File: config.mk
export PLATFORM = ihp-sg13g2
export DESIGN_NAME = hmlf_minmax_tree_flat
export DESIGN_NICKNAME = d
export VERILOG_FILES = /design/src/rtl/hmlf_pkg.sv /design/src/rtl/hmlf_minmax_tree_if.sv /design/src/rtl/hmlf_cmp2_sel.sv /design/src/rtl/hmlf_minmax_tree.sv /design/src/flat_wrapper.sv
export SDC_FILE = /design/constraint.sdc
export NUM_CORES = 1
export LEC_CHECK = 0
export BUFFER_PORTS_ARGS = -buffer_cell sg13g2_buf_2
export CAP_MARGIN = 10
export CORE_MARGIN = 35
export CORE_UTILIZATION = 40
export CTS_CLUSTER_SIZE = 7
export DETAILED_ROUTE_END_ITERATION = 6
export RECOVER_POWER = 50
export REMOVE_ABC_BUFFERS = 1
export SLEW_MARGIN = 25
export SYNTH_ARGS = -nofsm -noshare
export SYNTH_HDL_FRONTEND = slang
export SYNTH_SLANG_ARGS = --single-unit
File: constraint.sdc
create_clock -name clk -period 1.3 [get_ports clk]
set_input_delay 0.065 -clock clk [delete_from_list [all_inputs] [get_ports clk]]
set_output_delay 0.065 -clock clk [all_outputs]
set_load 0.05 [all_outputs]
File: src/rtl/hmlf_pkg.sv
// Shared constants and elaboration helpers for the HMLF min/max selection tree.
package hmlf_pkg;

  typedef enum logic {
    MODE_MIN = 1'b0,
    MODE_MAX = 1'b1
  } hmlf_mode_e;

  // Ceiling log2 for tools that lack $clog2 in constant contexts.
  function automatic int hmlf_clog2(input int n);
    int r;
    r = 0;
    for (int v = n - 1; v > 0; v = v >> 1) r++;
    return r;
  endfunction

  function automatic int hmlf_lvl_cnt(input int n, input int lvl);
    return (n + (1 << lvl) - 1) >> lvl;
  endfunction

  function automatic int hmlf_lvl_off(input int n, input int lvl);
    int o;
    o = 0;
    for (int i = 1; i < lvl; i++) o += hmlf_lvl_cnt(n, i);
    return o;
  endfunction

endpackage

File: src/rtl/hmlf_minmax_tree_if.sv
// Vector-in / winner-out bundle of the min/max tree; master drives vectors, slave is the tree.
interface hmlf_minmax_tree_if #(
  parameter int WIDTH = 6,
  parameter int N_IN  = 8
);
  import hmlf_pkg::*;

  localparam int IDX_W = hmlf_clog2(N_IN);

  logic                    in_valid;
  logic                    in_mode;
  logic [N_IN*WIDTH-1:0]   in_data;
  logic                    out_valid;
  logic signed [WIDTH-1:0] out_data;
  logic [IDX_W-1:0]        out_idx;

  modport master (
    output in_valid, in_mode, in_data,
    input  out_valid, out_data, out_idx
  );

  modport slave (
    input  in_valid, in_mode, in_data,
    output out_valid, out_data, out_idx
  );

endinterface

File: src/rtl/hmlf_cmp2_sel.sv
// Two-operand signed min/max select; operand a is the lower-index one and wins ties.
module hmlf_cmp2_sel #(
  parameter int WIDTH = 6,
  parameter int IDX_W = 3
) (
  input  logic signed [WIDTH-1:0] i_a,
  input  logic [IDX_W-1:0]        i_ia,
  input  logic signed [WIDTH-1:0] i_b,
  input  logic [IDX_W-1:0]        i_ib,
  input  logic                    i_mode,
  output logic signed [WIDTH-1:0] o_y,
  output logic [IDX_W-1:0]        o_iy
);
  import hmlf_pkg::*;

  logic w_pick_b;

  // Strict compares keep equal values on a, which matches the legacy 2-input MIN.
  assign w_pick_b = (i_mode == MODE_MAX) ? (i_b > i_a) : (i_b < i_a);
  assign o_y      = w_pick_b ? i_b  : i_a;
  assign o_iy     = w_pick_b ? i_ib : i_ia;

endmodule

File: src/rtl/hmlf_minmax_tree.sv
// Pipelined N-input signed min/max selector with winner index; one register stage per tree level.
module hmlf_minmax_tree #(
  parameter int WIDTH = 6,
  parameter int N_IN  = 8
) (
  input  logic               clk,
  input  logic               rst,
  hmlf_minmax_tree_if.slave  bus
);
  import hmlf_pkg::*;

  localparam int IDX_W   = hmlf_clog2(N_IN);
  localparam int LAT     = hmlf_clog2(N_IN);
  localparam int TOTAL   = hmlf_lvl_off(N_IN, LAT + 1);
  localparam int OUT_POS = hmlf_lvl_off(N_IN, LAT);

  // Flat storage of all levels; level j starts at hmlf_lvl_off(N_IN, j).
  logic signed [WIDTH-1:0] w_y   [TOTAL];
  logic [IDX_W-1:0]        w_iy  [TOTAL];
  logic signed [WIDTH-1:0] r_val [TOTAL];
  logic [IDX_W-1:0]        r_idx [TOTAL];
  logic [LAT:1]            r_vld;
  logic [LAT-1:0]          w_mode;

  assign w_mode[0] = bus.in_mode;

  // The last level needs no mode, so the mode pipe is one stage shorter than valid.
  if (LAT > 1) begin : g_mode
    logic [LAT-1:1] r_mode;
    always_ff @(posedge clk or posedge rst) begin
      if (rst) r_mode <= '0;
      else     r_mode <= w_mode[LAT-2:0];
    end
    assign w_mode[LAT-1:1] = r_mode;
  end

  for (genvar j = 1; j <= LAT; j++) begin : g_lvl
    localparam int PCNT = hmlf_lvl_cnt(N_IN, j - 1);
    localparam int CNT  = hmlf_lvl_cnt(N_IN, j);
    localparam int O    = hmlf_lvl_off(N_IN, j);

    for (genvar k = 0; k < CNT; k++) begin : g_el
      logic signed [WIDTH-1:0] w_a;
      logic [IDX_W-1:0]        w_ia;

      if (j == 1) begin : g_a_in
        assign w_a  = bus.in_data[2*k*WIDTH +: WIDTH];
        assign w_ia = IDX_W'(2 * k);
      end else begin : g_a_reg
        assign w_a  = r_val[hmlf_lvl_off(N_IN, j - 1) + 2*k];
        assign w_ia = r_idx[hmlf_lvl_off(N_IN, j - 1) + 2*k];
      end

      if (2*k + 1 < PCNT) begin : g_pair
        logic signed [WIDTH-1:0] w_b;
        logic [IDX_W-1:0]        w_ib;

        if (j == 1) begin : g_b_in
          assign w_b  = bus.in_data[(2*k+1)*WIDTH +: WIDTH];
          assign w_ib = IDX_W'(2*k + 1);
        end else begin : g_b_reg
          assign w_b  = r_val[hmlf_lvl_off(N_IN, j - 1) + 2*k + 1];
          assign w_ib = r_idx[hmlf_lvl_off(N_IN, j - 1) + 2*k + 1];
        end

        hmlf_cmp2_sel #(
          .WIDTH (WIDTH),
          .IDX_W (IDX_W)
        ) u_cmp (
          .i_a    (w_a),
          .i_ia   (w_ia),
          .i_b    (w_b),
          .i_ib   (w_ib),
          .i_mode (w_mode[j-1]),
          .o_y    (w_y[O+k]),
          .o_iy   (w_iy[O+k])
        );
      end else begin : g_pass
        // Unpaired top element rides through with its own index; no padding value.
        assign w_y[O+k]  = w_a;
        assign w_iy[O+k] = w_ia;
      end
    end
  end

  // NOTE: sequential state uses non-blocking assignments so every stage samples pre-edge values.
  always_ff @(posedge clk or posedge rst) begin
    if (rst) begin
      // NOTE: the level arrays are real pipeline flops (not RAM), so they are cleared on reset too.
      for (int i = 0; i < TOTAL; i++) begin
        r_val[i] <= '0;
        r_idx[i] <= '0;
      end
      r_vld <= '0;
    end else begin
      r_val    <= w_y;
      r_idx    <= w_iy;
      r_vld[1] <= bus.in_valid;
      for (int j = 2; j <= LAT; j++) r_vld[j] <= r_vld[j-1];
    end
  end

  assign bus.out_valid = r_vld[LAT];
  assign bus.out_data  = r_val[OUT_POS];
  assign bus.out_idx   = r_idx[OUT_POS];

endmodule
File: src/flat_wrapper.sv
// flat-port wrapper written by rule: the top's interface ports become plain ports
module hmlf_minmax_tree_flat import hmlf_pkg::*;
#(
  parameter int WIDTH = 6,
  parameter int N_IN  = 8
)
  (clk, rst, bus_in_valid, bus_in_mode, bus_in_data, bus_out_valid, bus_out_data, bus_out_idx);
  hmlf_minmax_tree_if #(.WIDTH(WIDTH), .N_IN(N_IN)) bus_i ();
  input  logic clk;
  input  logic rst;
  input wire logic [$bits(bus_i.in_valid)-1:0] bus_in_valid;
  input wire logic [$bits(bus_i.in_mode)-1:0] bus_in_mode;
  input wire logic [$bits(bus_i.in_data)-1:0] bus_in_data;
  output wire logic [$bits(bus_i.out_valid)-1:0] bus_out_valid;
  output wire logic [$bits(bus_i.out_data)-1:0] bus_out_data;
  output wire logic [$bits(bus_i.out_idx)-1:0] bus_out_idx;
  assign bus_i.in_valid = bus_in_valid;
  assign bus_i.in_mode = bus_in_mode;
  assign bus_i.in_data = bus_in_data;
  assign bus_out_valid = bus_i.out_valid;
  assign bus_out_data = bus_i.out_data;
  assign bus_out_idx = bus_i.out_idx;
  hmlf_minmax_tree #(.WIDTH(WIDTH), .N_IN(N_IN)) u_core (.clk(clk), .rst(rst), .bus(bus_i));
endmodule
; Yosys cells after proc, flatten, opt, wreduce, memory -nomap -nowiden
; Cells that the tools add are included.
[word_totals]
regBits = 64
latch_bits = 0
mem_bits_rw = 0
rom_bits = 0
output_inout_bits = 10
elab_cells = 51
memories = 0
[op_classes]
n_addsub = 0
n_mul = 0
div_mod_pow = 0
n_lt_le_gt_ge = 14
eq_ne = 0
shifts = 0
mux = 21
bitwise_logic = 0
n_reduce_logical = 0
[op_table]
columns = cell, count
row1 = $gt 6x6->1, 7
row2 = $lt 6x6->1, 7
row3 = $mux 6, 7
row4 = $mux 1, 11
row5 = $mux 3, 2
row6 = $mux 2, 1

; Logic depth before layout (Yosys ltp)
; Gate-level depths: netlist (run 1).
[depth]
word_depth = 3
depth_mapped = 8

; Cells and area by module
; From an unflattened synthesis (run 1), not the netlist that was laid out.
[hier_totals]
hier_cells = 1205
hier_area_um2 = 15202.6
[modules_own_cells]
columns = mod, instances, cells_per_inst, area_per_inst_um2, seq_area_each_um2
row1 = hmlf_cmp2_sel, 7, 162, 1692.8, 0.0
row2 = hmlf_minmax_tree, 1, 71, 3353.0, 3331.2

; Worst setup path after synthesis (run 1)
; No wires, ideal clock.
[synth_timing]
kind = flip-flop to flip-flop
startpoint = reg u_core.r_val (netlist bit u_core.g_lvl[3].g_el[0].g_pair.w_b[3])
endpoint = reg u_core.r_val (netlist bit u_core.bus.out_data[1])
setup_ns = 0.122
arrival_ns = 0.971
slack_ns = 0.207
path_stages_with_launch = 8
path_buffers = 0
cell_sequence = dfrbpq_1 -> nand2b_2 -> a21oi_1 -> or3_1 -> a22oi_1 -> nor2_2 -> a21oi_2 -> mux2_1
[synth_via]
elab_chain_len = 3
elab_cells_between_ends = 4
classes_between = 2 x order compare / 2 x mux
[synth_rtl]
columns = element, line
row1 = from (decl), hmlf_minmax_tree.sv:20  ; logic signed [WIDTH-1:0] r_val [TOTAL];
row2 = from (signal assigned), hmlf_minmax_tree.sv:96  ; r_val <= w_y;
row3 = $lt 6x6->1 / $gt 6x6->1 (equally long branches), hmlf_cmp2_sel.sv:19  ; assign w_pick_b = (i_mode == MODE_MAX) ? (i_b > i_a) : (i_b < i_a);
row4 = $mux 1 (*), hmlf_cmp2_sel.sv:19
row5 = $mux 6 (*), hmlf_cmp2_sel.sv:20  ; assign o_y = w_pick_b ? i_b : i_a;
row6 = named net u_core.g_lvl[3].g_el[0].g_pair.u_cmp.o_y[1], hmlf_cmp2_sel.sv:11  ; output logic signed [WIDTH-1:0] o_y,
; Mark *: on every way through the listed nets, which the timed path passes. The rest lies on a longest branch.

; Worst setup path after layout (run 1)
[layout_timing]
startpoint = in bus_in_data[6]
endpoint = reg u_core.r_val (netlist bit u_core.g_lvl[2].g_el[0].w_a[5])
[layout_via]
elab_chain_len = 3
elab_cells_between_ends = 4
classes_between = 2 x order compare / 2 x mux
[layout_rtl]
columns = element, line
row1 = from (decl), flat_wrapper.sv:13  ; input wire logic [$bits(bus_i.in_data)-1:0] bus_in_data;
row2 = $lt 6x6->1 / $gt 6x6->1 (equally long branches), hmlf_cmp2_sel.sv:19
row3 = $mux 1 (*), hmlf_cmp2_sel.sv:19
row4 = $mux 6 (*), hmlf_cmp2_sel.sv:20
row5 = named net u_core.g_lvl[1].g_el[0].g_pair.u_cmp.o_y[5], hmlf_cmp2_sel.sv:11
; Marked as above.

==> metrics.md, run 1 <==
| Metric | Value |
|---|---|
| Largest net degree at the start of global routing | 17 |
| Yosys top cell area share | 0.519 |
| PwrDens | 761 nW/µm² |
| Vias in the first global route | 2,517 |
| Area contributors post-synth | dfrbpq_1, mux2_1, o21ai_1 |
| Area of the core | 13,400 µm² |
| CP bufs+invs | 4 |
| Gpl congestion | 0.511 |
| Utilization after layout | 0.557 |
| Final WL | ~11,000 µm |
| Crit path DAT | 1.47 ns |
| Critical Path RT | 1.51 ns |
| Flop and latch count out of synthesis | 60 |
| Area post-placement | between 6000 and 7000 µm² |
| Failing checks | fanout limit |
| Post-route cell area | 7490 µm² |
| Row count | 30 |
| Worst-Margin Slew | 0.224 ns |
| Crit-path cells | dlygate4sd3_1 -> buf_2 -> nor2b_2 -> nand2_1 -> a21oi_1 -> o21ai_1 -> mux2_1 -> a22oi_1 -> dlygate4sd3_1 -> inv_1 |
| Max-fanout violation count | 1 |
| GRT overflow | 0 |
| Total negative slack | 0 ns |
| Area Overhead vs Synth | 32.3% |
| Max Cap Violations | 0 |
| Worst-path clk slew | 0.03 ns |
| Pre-CTS setup slack | 0.0947 ns |
| Filler Cell Count | 733 |
| Worst slew margin | 0.911 |
| Initial antenna violation count | 0 |
| CP max stage cell | dlygate4sd3_1 |
| H-Tree Depth | 4 |
| Via count | 2,477 |
| Fraction of layout cells with a size suffix above 1 | 0.202 |
| Tap cell count | 0 |
| Tcrit/Tclk final | 0.968 |
| Outcome | finished with violations |
| Hold slack | between 0.04 and 0.05 ns |
| First-pass GRT wire length | about 16,000 µm |
| Diode count | 0 |
| Clk sink count | 60 |
| Slew Viols, Final | 0 |
| Worst Setup End Kind | flip-flop |
| Syn avg cell area | 18.5 µm² |
| IO Pins | 62 |
| CP delay by family, top | buffers and inverters |
| Peak supply drop | 10.3 mV |
| Final layout net count | 496 |
| Synthesized cell area | 5660 µm² |
| Register Area | 2940 µm² |
| Skew final | between 0.005 and 0.006 ns |
| Slowest stage delay, CP | 0.38 ns |
| Routed Antenna Nets | 0 |
| Post-route insts no fill | approximately 450 |
| TritonRoute pass-1 iters | 4 |
| Synth unique cells | 30 |
| Cts bufs inserted | 17 |
| Skew-Pair Late Insertion Delay | 0.33 ns |
| Setup violators final | 0 |
| Synth area leader | dfrbpq_1 |
| Residual DRC | 0 |
| Most common cell in the netlist | dfrbpq_1 |
| RSZ-0062 raised after global routing | true |
| CP startpoint kind | primary input |
| F_max | approximately 0.8 GHz |
| Crit-path max FO | 3 |
| Hold Vio Cnt, Final | 0 |
| Setup Crit Path Kind | primary input to flip-flop |
| Drt wl/cell | 23.7 µm |
| Die area | 35,700 µm² |
| Die Y | 189 µm |
| Area of the multi-input gates | about 2500 µm² |
| Clock buffer depth | 2 |
| Die W | 189 µm |
| Vias per Instance | 5.55 |
| Main flop type after synthesis | dfrbpq_1 |
| Initial Utilization | 0.421 |
| Total track usage | 0.0398 |
| Most used cell along the critical path | dlygate4sd3_1 |
| Detailed Place HPWL | 8040 µm |
| Setup ws final | 0.0414 ns |
| Tmin final | 1.26 ns |
| Sequential area share after synthesis | 0.519 |
| Cells after DPL | 376 |
| Port bufs | 61 |
| Mapped Cells | 306 |
| Total Power | 5.70 mW |
| Hold/Removal Path Class | primary input to asynchronous set/reset pin |
| First-iteration detailed-routing DRC count | between 100 and 150 |
| P_leak | 428 nW |
| Yosys warnings | 1 |
| Commonest cells post-synth | dfrbpq_1, mux2_1, o21ai_1 |
| CTS tree | done |
| CTS root buffer | buf_4 |
-- flip-flops by register name, indices dropped and copies added (netlist names) --
register and count:
u_core.g_lvl.g_el.g_pair.w_b 18, u_core.g_lvl.g_el.w_a 18, u_core.bus.out_data 6, u_core.g_lvl.g_el.g_pair.w_ib 5
u_core.g_lvl.g_el.w_ia 5, u_core.bus.out_idx 3, u_core.r_vld 3, u_core.g_mode.r_mode 2
-- final cells by class --
type	count	share of cell area
clock buffers	17	0.0523
clock inverters	4	0.00291
inverters	22	0.0160
multi-input cells	216	0.336
flip-flops and latches	60	0.392
tie cells	1	0.000969
repair buffers	126	0.199
-- placed cells by master, fill, tap and decap left out, drive strengths merged --
master / netlist / final
nand3: 2 / 2
nor3: 5 / 5
nand2b: 23 / 23
o21ai: 29 / 29
a221oi: 3 / 3
nor2: 16 / 16
buf: 7 / 93
inv: 22 / 26
mux2: 48 / 48
tiehi: 1 / 1
dlygate4sd3: 0 / 49
nor4: 6 / 6
nand2: 13 / 13
a21o: 1 / 1
xor2: 3 / 3
a22oi: 6 / 6
and2: 4 / 4
dlygate4sd2: 0 / 1
a21oi: 19 / 19
nand3b: 4 / 4
nor2b: 27 / 27
or3: 2 / 2
dfrbpq: 60 / 60
xnor2: 5 / 5
-- worst paths after layout --
check,startpoint,endpoint,slack (ns),cells past startpoint
min in group clk,bus_in_data[1],u_core.g_lvl[2].g_el[0].w_a[1],0.12,2
min reg2reg,u_core.r_vld[2],u_core.r_vld[3],0.19,0
max in group asynchronous,rst,u_core.g_lvl[2].g_el[0].g_pair.w_b[2],0.75,4
max reg2reg,u_core.g_lvl[3].g_el[0].w_a[0],u_core.bus.out_idx[1],0.08,7
max,bus_in_data[6],u_core.g_lvl[2].g_el[0].w_a[5],0.04,10
min,rst,u_core.g_mode.r_mode[1],0.04,2
-- what timing repair did --
action	in CTS	in global routing
endpoints found under the setup margin	0	6
resized for setup	0	4
hold buffers	50	0
setup buffers	0	1
hold endpoints to repair	26	0
-- logic make-up (layout without fill, tap and decap cells) --
group           count (synthesis)  after routing  synth area share
mux                            48             48             0.154
compound gates                 58             58            0.0993
buf+inv                        29            169            0.0365
simple gates                  102            102             0.170
flops                          60             60             0.519
xor+xnor                        8              8            0.0205
other cells                     1              1           0.00128
-- report_power, final --
part / total (mW) / switching (mW) / internal [mW]
Combinational: 1.25 / 0.601 / 0.644
Sequential: 3.02 / 0.121 / 2.90
Clock: 1.43 / 0.495 / 0.933
Total: 5.70 / 1.22 / 4.48
-- layer usage --
| layer | GRT usage | routed length (µm) | vias to the layer above |
|---|---|---|---|
| Metal1 | - | - | 1374 |
| Metal2 | 0.0999 | 5990 | 1079 |
| Metal3 | 0.0628 | 4470 | 24 |
| Metal4 | 0 | 95 | 0 |
| Metal5 | 0 | 0 | - |
Power figures use the tool's default switching activity.
==> inputs of run 2 (changes only) <==
SYNTH_HIERARCHICAL = 1   (was not set)
==> metrics.md, run 2 <==
| Metric | Value |
|---|---|
| Yosys warnings | 11 (+10) |
| Max-fanout violation count | 1 (unchanged) |
| Reg-to-Reg End | u_core/g_lvl[3].g_el[0].g_pair.w_b[2] |
| Utilization after layout | 0.479 (-0.0781) |
| Worst slew margin | 0.877 (-0.0340) |
| Gpl congestion | 0.519 (+1.5%) |
| Area Overhead vs Synth | 16.1% |
| Area of the core | 36,800 µm² (+170%) |
| IO Pins | 62 (unchanged) |
| Die W | 265 µm (+40%) |
| Filler Cell Count | 2,286 (+210%) |
| Synth area leader | dfrbpq_1 |
| Peak supply drop | 22.9 mV (+120%) |
| CP bufs+invs | 3 (-1) |
| Final WL | 35,100 µm (+230%) |
| F_max | 0.768 GHz (-3.3%) |
| Vias per Instance | 6.55 (+18%) |
| WP depth | 7 (-3) |
| Syn avg cell area | 12.6 µm² (-32%) |
| Hold/Removal Path Class | primary input to flip-flop |
| Initial antenna violation count | 0 (unchanged) |
| CP delay by family, top | simple AND/OR/NAND/NOR gates |
| Most used cell along the critical path | buf_2 |
| CP max stage cell | dfrbpq_1 |
| Flop and latch count out of synthesis | 68 (+13%) |
| CP startpoint kind | flip-flop |
| Sequential area share after synthesis | 0.219 (-0.300) |
| Commonest cells post-synth | nand2_1, or4_1, inv_1 |
| Leading cell types in the layout, fill and taps excluded | nand2_1, buf_1, or4_1, buf_2, inv_1 |
| Tcrit/Tclk final | 1.00 (+0.0330) |
| Final layout net count | 1,511 (+200%) |
| GRT overflow | 0 (unchanged) |
| Slew Viols, Final | 0 (unchanged) |
| Drt wl/cell | 23.9 µm (+1.1%) |
| P_leak | 1280 nW (+200%) |
| Reg2reg setup slack | -0.002 ns (-0.08 ns) |
| Routed Antenna Nets | 0 (unchanged) |
| Hold Vio Cnt, Final | 0 (unchanged) |
| Clock buffer depth | 2 (unchanged) |
| TritonRoute pass-1 iters | 4 (unchanged) |
| Tmin final | 1.30 ns (+0.0429 ns) |
| Hold slack | 0.0166 ns (-0.0266 ns) |
| Residual DRC | 0 (unchanged) |
| Via count | 9,618 (+290%) |
| Die area | 70,200 µm² (+97%) |
| Most common cell in the netlist | nand2_1 |
| Detailed Place HPWL | 27,700 µm (+240%) |
| Clk sink count | 68 (+13%) |
| Setup Crit Path Kind | flip-flop to flip-flop |
| Row count | 50 (+67%) |
| Diode count | 0 (unchanged) |
| Crit. Startpoint | u_core/g_lvl[2].g_el[1].g_pair.w_b[2] |
| Skew final | 0.00715 ns (+0.00161 ns) |
| Crit path DAT | 1.49 ns (+0.02 ns) |
| HP Start | bus_in_data[29] |
| Die Y | 265 µm (+40%) |
| RSZ-0062 raised after global routing | true |
| Main flop type after synthesis | dfrbpq_1 |
| Worst Setup End Kind | flip-flop |
| Worst-path clk slew | 0.03 ns (about the same) |
| Setup ws final | -0.00156 ns (-0.0429 ns) |
| Outcome | finished with violations |
| Slowest stage delay, CP | 0.23 ns (-0.15 ns) |
| Port bufs | 61 (unchanged) |
| Max Cap Violations | 0 (unchanged) |
| H-Tree Depth | 4 (unchanged) |
| CTS tree | done |
| Initial Utilization | 0.413 (-0.00856) |
| Area of the multi-input gates | 10,000 µm² (+300%) |
| Cts bufs inserted | 17 (unchanged) |
| Mapped Cells | 1,205 (+290%) |
| Synth unique cells | 31 (+3.3%) |
| Failing checks | fanout limit, setup timing |
| PwrDens | 564 nW/µm² (-26%) |
| CTS root buffer | buf_8 |
| Worst-Margin Slew | 0.309 ns (+0.0852 ns) |
| Tap cell count | 0 (unchanged) |
| Register Area | 3350 µm² (+14%) |
| First-iteration detailed-routing DRC count | 750 (+600%) |
| First-pass GRT wire length | 55,400 µm (+250%) |
| Critical Path RT | 1.48 ns (-0.03 ns) |
| Leading cell type in the layout, fill and taps excluded | nand2_1 |
| Total track usage | 0.0639 (+0.0242) |
| Vias in the first global route | 9,158 (+260%) |
| Crit-path cells | inv_1 -> a221oi_1 -> buf_2 -> nor3_2 -> buf_2 -> nor4_1 -> or4_1 |
| Skew-Pair Late Insertion Delay | 0.30 ns (-0.03 ns) |
| Synthesized cell area | 15,200 µm² (+170%) |
| Worst reg2reg path startpoint | u_core/g_lvl[2].g_el[1].g_pair.w_b[2] |
| Fraction of layout cells with a size suffix above 1 | 0.176 (-0.0255) |
| Largest net degree at the start of global routing | 17 (unchanged) |
| Crit path capture | u_core/g_lvl[3].g_el[0].g_pair.w_b[2] |
| Crit-path max FO | 8 (+5) |
| R2R cell count | 7 (unchanged) |
| Setup violators final | 1 (+1) |
| Area contributors post-synth | dfrbpq_1, or4_1, nand2_1 |
| Yosys top cell area share | 0.219 (-0.300) |
## run 2: changes by cell type in the layout (fill, tap and decap cells not counted), moves of 35 or more
cell	before	now
nand2_1	13	224
buf_1	14	157
or4_1	0	133
nand3_1	2	70
a221oi_1	3	70
inv_1	26	90
nor4_1	3	56
nor2_1	13	63
mux2_1	48	0
buf_2	61	104
dlygate4sd3_1	49	8
a21oi_1	18	56
or4_2	0	35
## run 2: repair_timing
| action | CTS | global route |
|---|---|---|
| pin swaps | 2 | 35 |
| hold buffers | 8 | 0 |
| endpoints found under the hold margin | 5 | 0 |
| gates resized for setup | 2 | 37 |
| cloned | 0 | 0 |
| setup buffers | 3 | 31 |
| endpoints found under the setup margin | 14 | 34 |
## run 2: logic make-up after synthesis
group           after synthesis  synth area share
compound gates              203             0.150
xor+xnor                      7           0.00668
buf+inv                     190             0.123
flops                        68             0.219
other cells                   2          0.000955
simple gates                735             0.500
## run 2: metrics by stage
step	instance area (µm²)	setup slack [ns]	TNS, ns	instances	power [mW]
floorplan	14200	-0.235	-8.19	1153	5.83
global placement	16300	-0.0231	-0.0599	1398	6.99
detailed placement	16300	-0.0572	-0.394	1398	7.04
CTS	17300	0.00217	0	1438	9.76
global route	17600	-0.0217	-0.0568	1469	10.4
finish	17600	-0.00156	-0.00156	1469	9.95
## run 2: where the power goes
group          switching, mW  internal [mW]
sequential             0.271           3.48
clock                  0.776           1.87
combinational           2.05           1.51
## run 2: worst min path at each step
stage / endpoint / slack (ns) / depth (start not counted)
2_1_floorplan: u_core/g_mode.r_mode[1] / 0.1 / 0
3_3_place_gp: u_core/r_vld[1] / 0.16 / 1
3_5_place_dp: u_core/r_vld[1] / 0.16 / 1
4_1_cts: u_core/g_lvl[2].g_el[1].w_a[5] / 0.01 / 3
5_1_grt: u_core/g_lvl[2].g_el[1].w_a[5] / 0.04 / 3
6_report: u_core/g_lvl[2].g_el[1].w_a[5] / 0.02 / 3
## run 2: area by class of cell
cell class	instances	share of cell area
Multi-Input combinational cell	945	0.567
Sequential cell	68	0.190
Timing Repair Buffer	287	0.146
Clock buffer	17	0.0425
Inverter	92	0.0313
Tie cell	48	0.0197
Clock inverter	12	0.00370
## run 2: worst min-delay path: stages
cell and delay [ns]:
buf_2 0.08, inv_1 0.04, a22oi_1 0.08
## run 2: per-layer routing
| layer | wire length (µm) | vias to the layer above | part of all wire | track usage |
|---|---|---|---|---|
| Metal1 | - | 4940 | - | - |
| Metal2 | 18700 | 4344 | 0.53 | 0.165 |
| Metal3 | 15000 | 330 | 0.43 | 0.0976 |
| Metal4 | 1450 | 4 | 0.041 | 0.000122 |
| Metal5 | 16 | - | 0.00046 | 0 |
==> inputs of run 3 (changes only) <==
PLACE_DENSITY = 0.62   (was not set)
==> metrics.md, run 3 (synthesis results as in run 2) <==
| Metric | Value |
|---|---|
| Vias per Instance | 6.44 (-1.6%) |
| Final WL | 35,000 µm (-0.40%) |
| DRT Metal2 WL | 19,000 µm (+1.6%) |
| Tcrit/Tclk final | 0.985 (-0.0163) |
| Die area | 70,200 µm² (unchanged) |
| Crit-path max FO | 5 (-3) |
| Initial antenna violation count | 0 (unchanged) |
| Worst-Margin Slew | 0.342 ns (+0.0331 ns) |
| Pre-CTS setup slack | -0.0750 ns (-0.0178 ns) |
| Skew-Pair Late Insertion Delay | 0.30 ns (about the same) |
| Max-fanout violation count | 1 (unchanged) |
| Slowest stage delay, CP | 0.22 ns (about the same) |
| Fraction of layout cells with a size suffix above 1 | 0.182 (+0.00526) |
| Setup ws final | 0.0196 ns (+0.0212 ns) |
| Cts bufs inserted | 17 (unchanged) |
| Via count | 9,507 (-1.2%) |
| Worst slew margin | 0.864 (-0.0132) |
| Largest net degree at the start of global routing | 17 (unchanged) |
| WL Metal4 | 1160 µm (-20%) |
| Area of the core | 36,800 µm² (unchanged) |
| Worst Setup End Kind | flip-flop |
| First-pass GRT wire length | 55,600 µm (+0.35%) |
| Detailed Place HPWL | 27,600 µm (-0.54%) |
| Leading cell types in the layout, fill and taps excluded | nand2_1, buf_1, or4_1, buf_2, inv_1 |
| First-iteration detailed-routing DRC count | 692 (-7.7%) |
| CP max stage cell | or4_1 |
| Worst reg2reg path startpoint | u_core/g_lvl[2].g_el[1].g_pair.w_b[3] |
| F_max | 0.781 GHz (+1.7%) |
| GRT overflow | 0 (unchanged) |
| Port bufs | 61 (unchanged) |
| Reg2reg setup slack | 0.02 ns (+0.02 ns) |
| Vias in the first global route | 9,176 (+0.20%) |
| Drt wl/cell | 23.7 µm (-0.87%) |
| Total Power | 9.94 mW (-0.14%) |
| TritonRoute pass-1 iters | 5 (+1) |
| Clock buffer depth | 2 (unchanged) |
| Most used cell along the critical path | a221oi_1 |
| Row count | 50 (unchanged) |
| Final layout net count | 1,518 (+0.46%) |
| Critical Path RT | 1.48 ns (about the same) |
| Metal3 WL post-DR | 14,800 µm (-0.93%) |
| Crit-path cells | nand2b_2 -> a221oi_1 -> buf_2 -> buf_1 -> or4_2 -> a221oi_1 -> or4_1 |
| CTS root buffer | buf_8 |
| Clk sink count | 68 (unchanged) |
| Area Overhead vs Synth | 16.3% |
| Outcome | finished with violations |
| Total track usage | 0.0644 (+0.000449) |
| IO Pins | 62 (unchanged) |
| Die Y | 265 µm (unchanged) |
| Failing checks | fanout limit |
| R2R cell count | 7 (unchanged) |
| Worst Hold Path EP | u_core/g_lvl[2].g_el[1].w_a[5] |
| H-Tree Depth | 4 (unchanged) |
| Tmin final | 1.28 ns (-0.0212 ns) |
| Die W | 265 µm (unchanged) |
| Crit path DAT | 1.46 ns (-0.03 ns) |
| Residual DRC | 0 (unchanged) |
| Initial Utilization | 0.413 (unchanged) |
| Slew Viols, Final | 0 (unchanged) |
| Hold Vio Cnt, Final | 0 (unchanged) |
| CTS tree | done |
| Tap cell count | 0 (unchanged) |
| HP Start | bus_in_data[29] |
| Hold/Removal Path Class | primary input to flip-flop |
| Routed Antenna Nets | 0 (unchanged) |
| PwrDens | 562 nW/µm² (-0.34%) |
| Max Cap Violations | 0 (unchanged) |
| Gpl congestion | 0.510 (-1.7%) |
| P_leak | 1280 nW (about the same) |
| Setup Crit Path Kind | flip-flop to flip-flop |
| Diode count | 0 (unchanged) |
| Skew final | 0.00485 ns (-0.00230 ns) |
| Peak supply drop | 15.6 mV (-32%) |
| Reg-to-Reg End | u_core/g_lvl[3].g_el[0].g_pair.w_b[3] |
| RSZ-0062 raised after global routing | true |
| Leading cell type in the layout, fill and taps excluded | nand2_1 |
| CP startpoint kind | flip-flop |
| Utilization after layout | 0.480 (+0.000985) |
| Hold path cells | 3 (unchanged) |
| Hold slack | 0.0215 ns (+0.00488 ns) |
| Setup violators final | 0 (-1) |
| Worst-path clk slew | 0.03 ns (about the same) |
## run 3: cell types whose count changed in the layout (fill, tap and decap cells not counted), sizes merged
cell,previous run,this run
buf,296,305
dlygate4sd3,8,6
## run 3: worst max path at each step
stage	endpoint	start	cells past startpoint
after detailed placement	u_core/g_lvl[3].g_el[0].g_pair.w_b[3]	u_core/g_lvl[2].g_el[1].g_pair.w_b[0]	7
after floorplan	u_core/g_lvl[3].g_el[0].g_pair.w_b[0]	u_core/g_lvl[2].g_el[1].g_pair.w_b[3]	5
after CTS	u_core/g_lvl[3].g_el[0].w_a[3]	u_core/g_lvl[2].g_el[0].g_pair.w_b[0]	6
final	u_core/g_lvl[3].g_el[0].g_pair.w_b[3]	u_core/g_lvl[2].g_el[1].g_pair.w_b[3]	7
after global routing	u_core/g_lvl[3].g_el[0].w_a[4]	u_core/g_lvl[2].g_el[0].w_a[0]	6
after global placement	u_core/g_lvl[3].g_el[0].g_pair.w_b[4]	u_core/g_lvl[2].g_el[1].g_pair.w_b[1]	7
## run 3: where the power goes
part / internal (mW) / switching (mW)
Clock: 1.87 / 0.768
Sequential: 3.49 / 0.264
Combinational: 1.51 / 2.04
Total: 6.86 / 3.07
## run 3: repair_timing
item | in CTS | in global routing
hold buffers | 6 | 0
pin swaps | 2 | 41
setup buffers | 2 | 35
endpoints found under the hold margin | 4 | 0
setup endpoints to repair | 12 | 34
gates resized for setup | 6 | 40
## run 3: metrics by stage
step / TNS [ns] / area (µm²) / cells
2_1_floorplan: -8.19 / 14200 / 1153
3_3_place_gp: -0.438 / 16300 / 1404
3_5_place_dp: -0.441 / 16300 / 1404
4_1_cts: 0 / 17300 / 1441
5_1_grt: -0.199 / 17700 / 1476
6_report: 0 / 17700 / 1476
## run 3: final cells by class
cell class	count	area [µm²]
Clock buffer	17	749
Clock inverter	12	65.3
Fill cell	2264	19100
Inverter	92	552
Multi-Input combinational cell	945	10000
Sequential cell	68	3360
Tie cell	48	348
Timing Repair Buffer	294	2590
## run 3: worst max-delay path, delay by kind of cell, from the launching register on
family	cells	cell delay (ns)
DFF	1	0.20
buffers and inverters	2	0.27
and+or+nand+nor	3	0.44
AOI/OAI and AO/OA	2	0.25
## run 3: metal layers
metal   up-vias  part of all wire  GRT usage
Metal1     4959                 -          -
Metal2     4267              0.54      0.163
Metal3      277              0.42      0.101
Metal4        4             0.033   0.000183
Metal5        -           0.00023          0
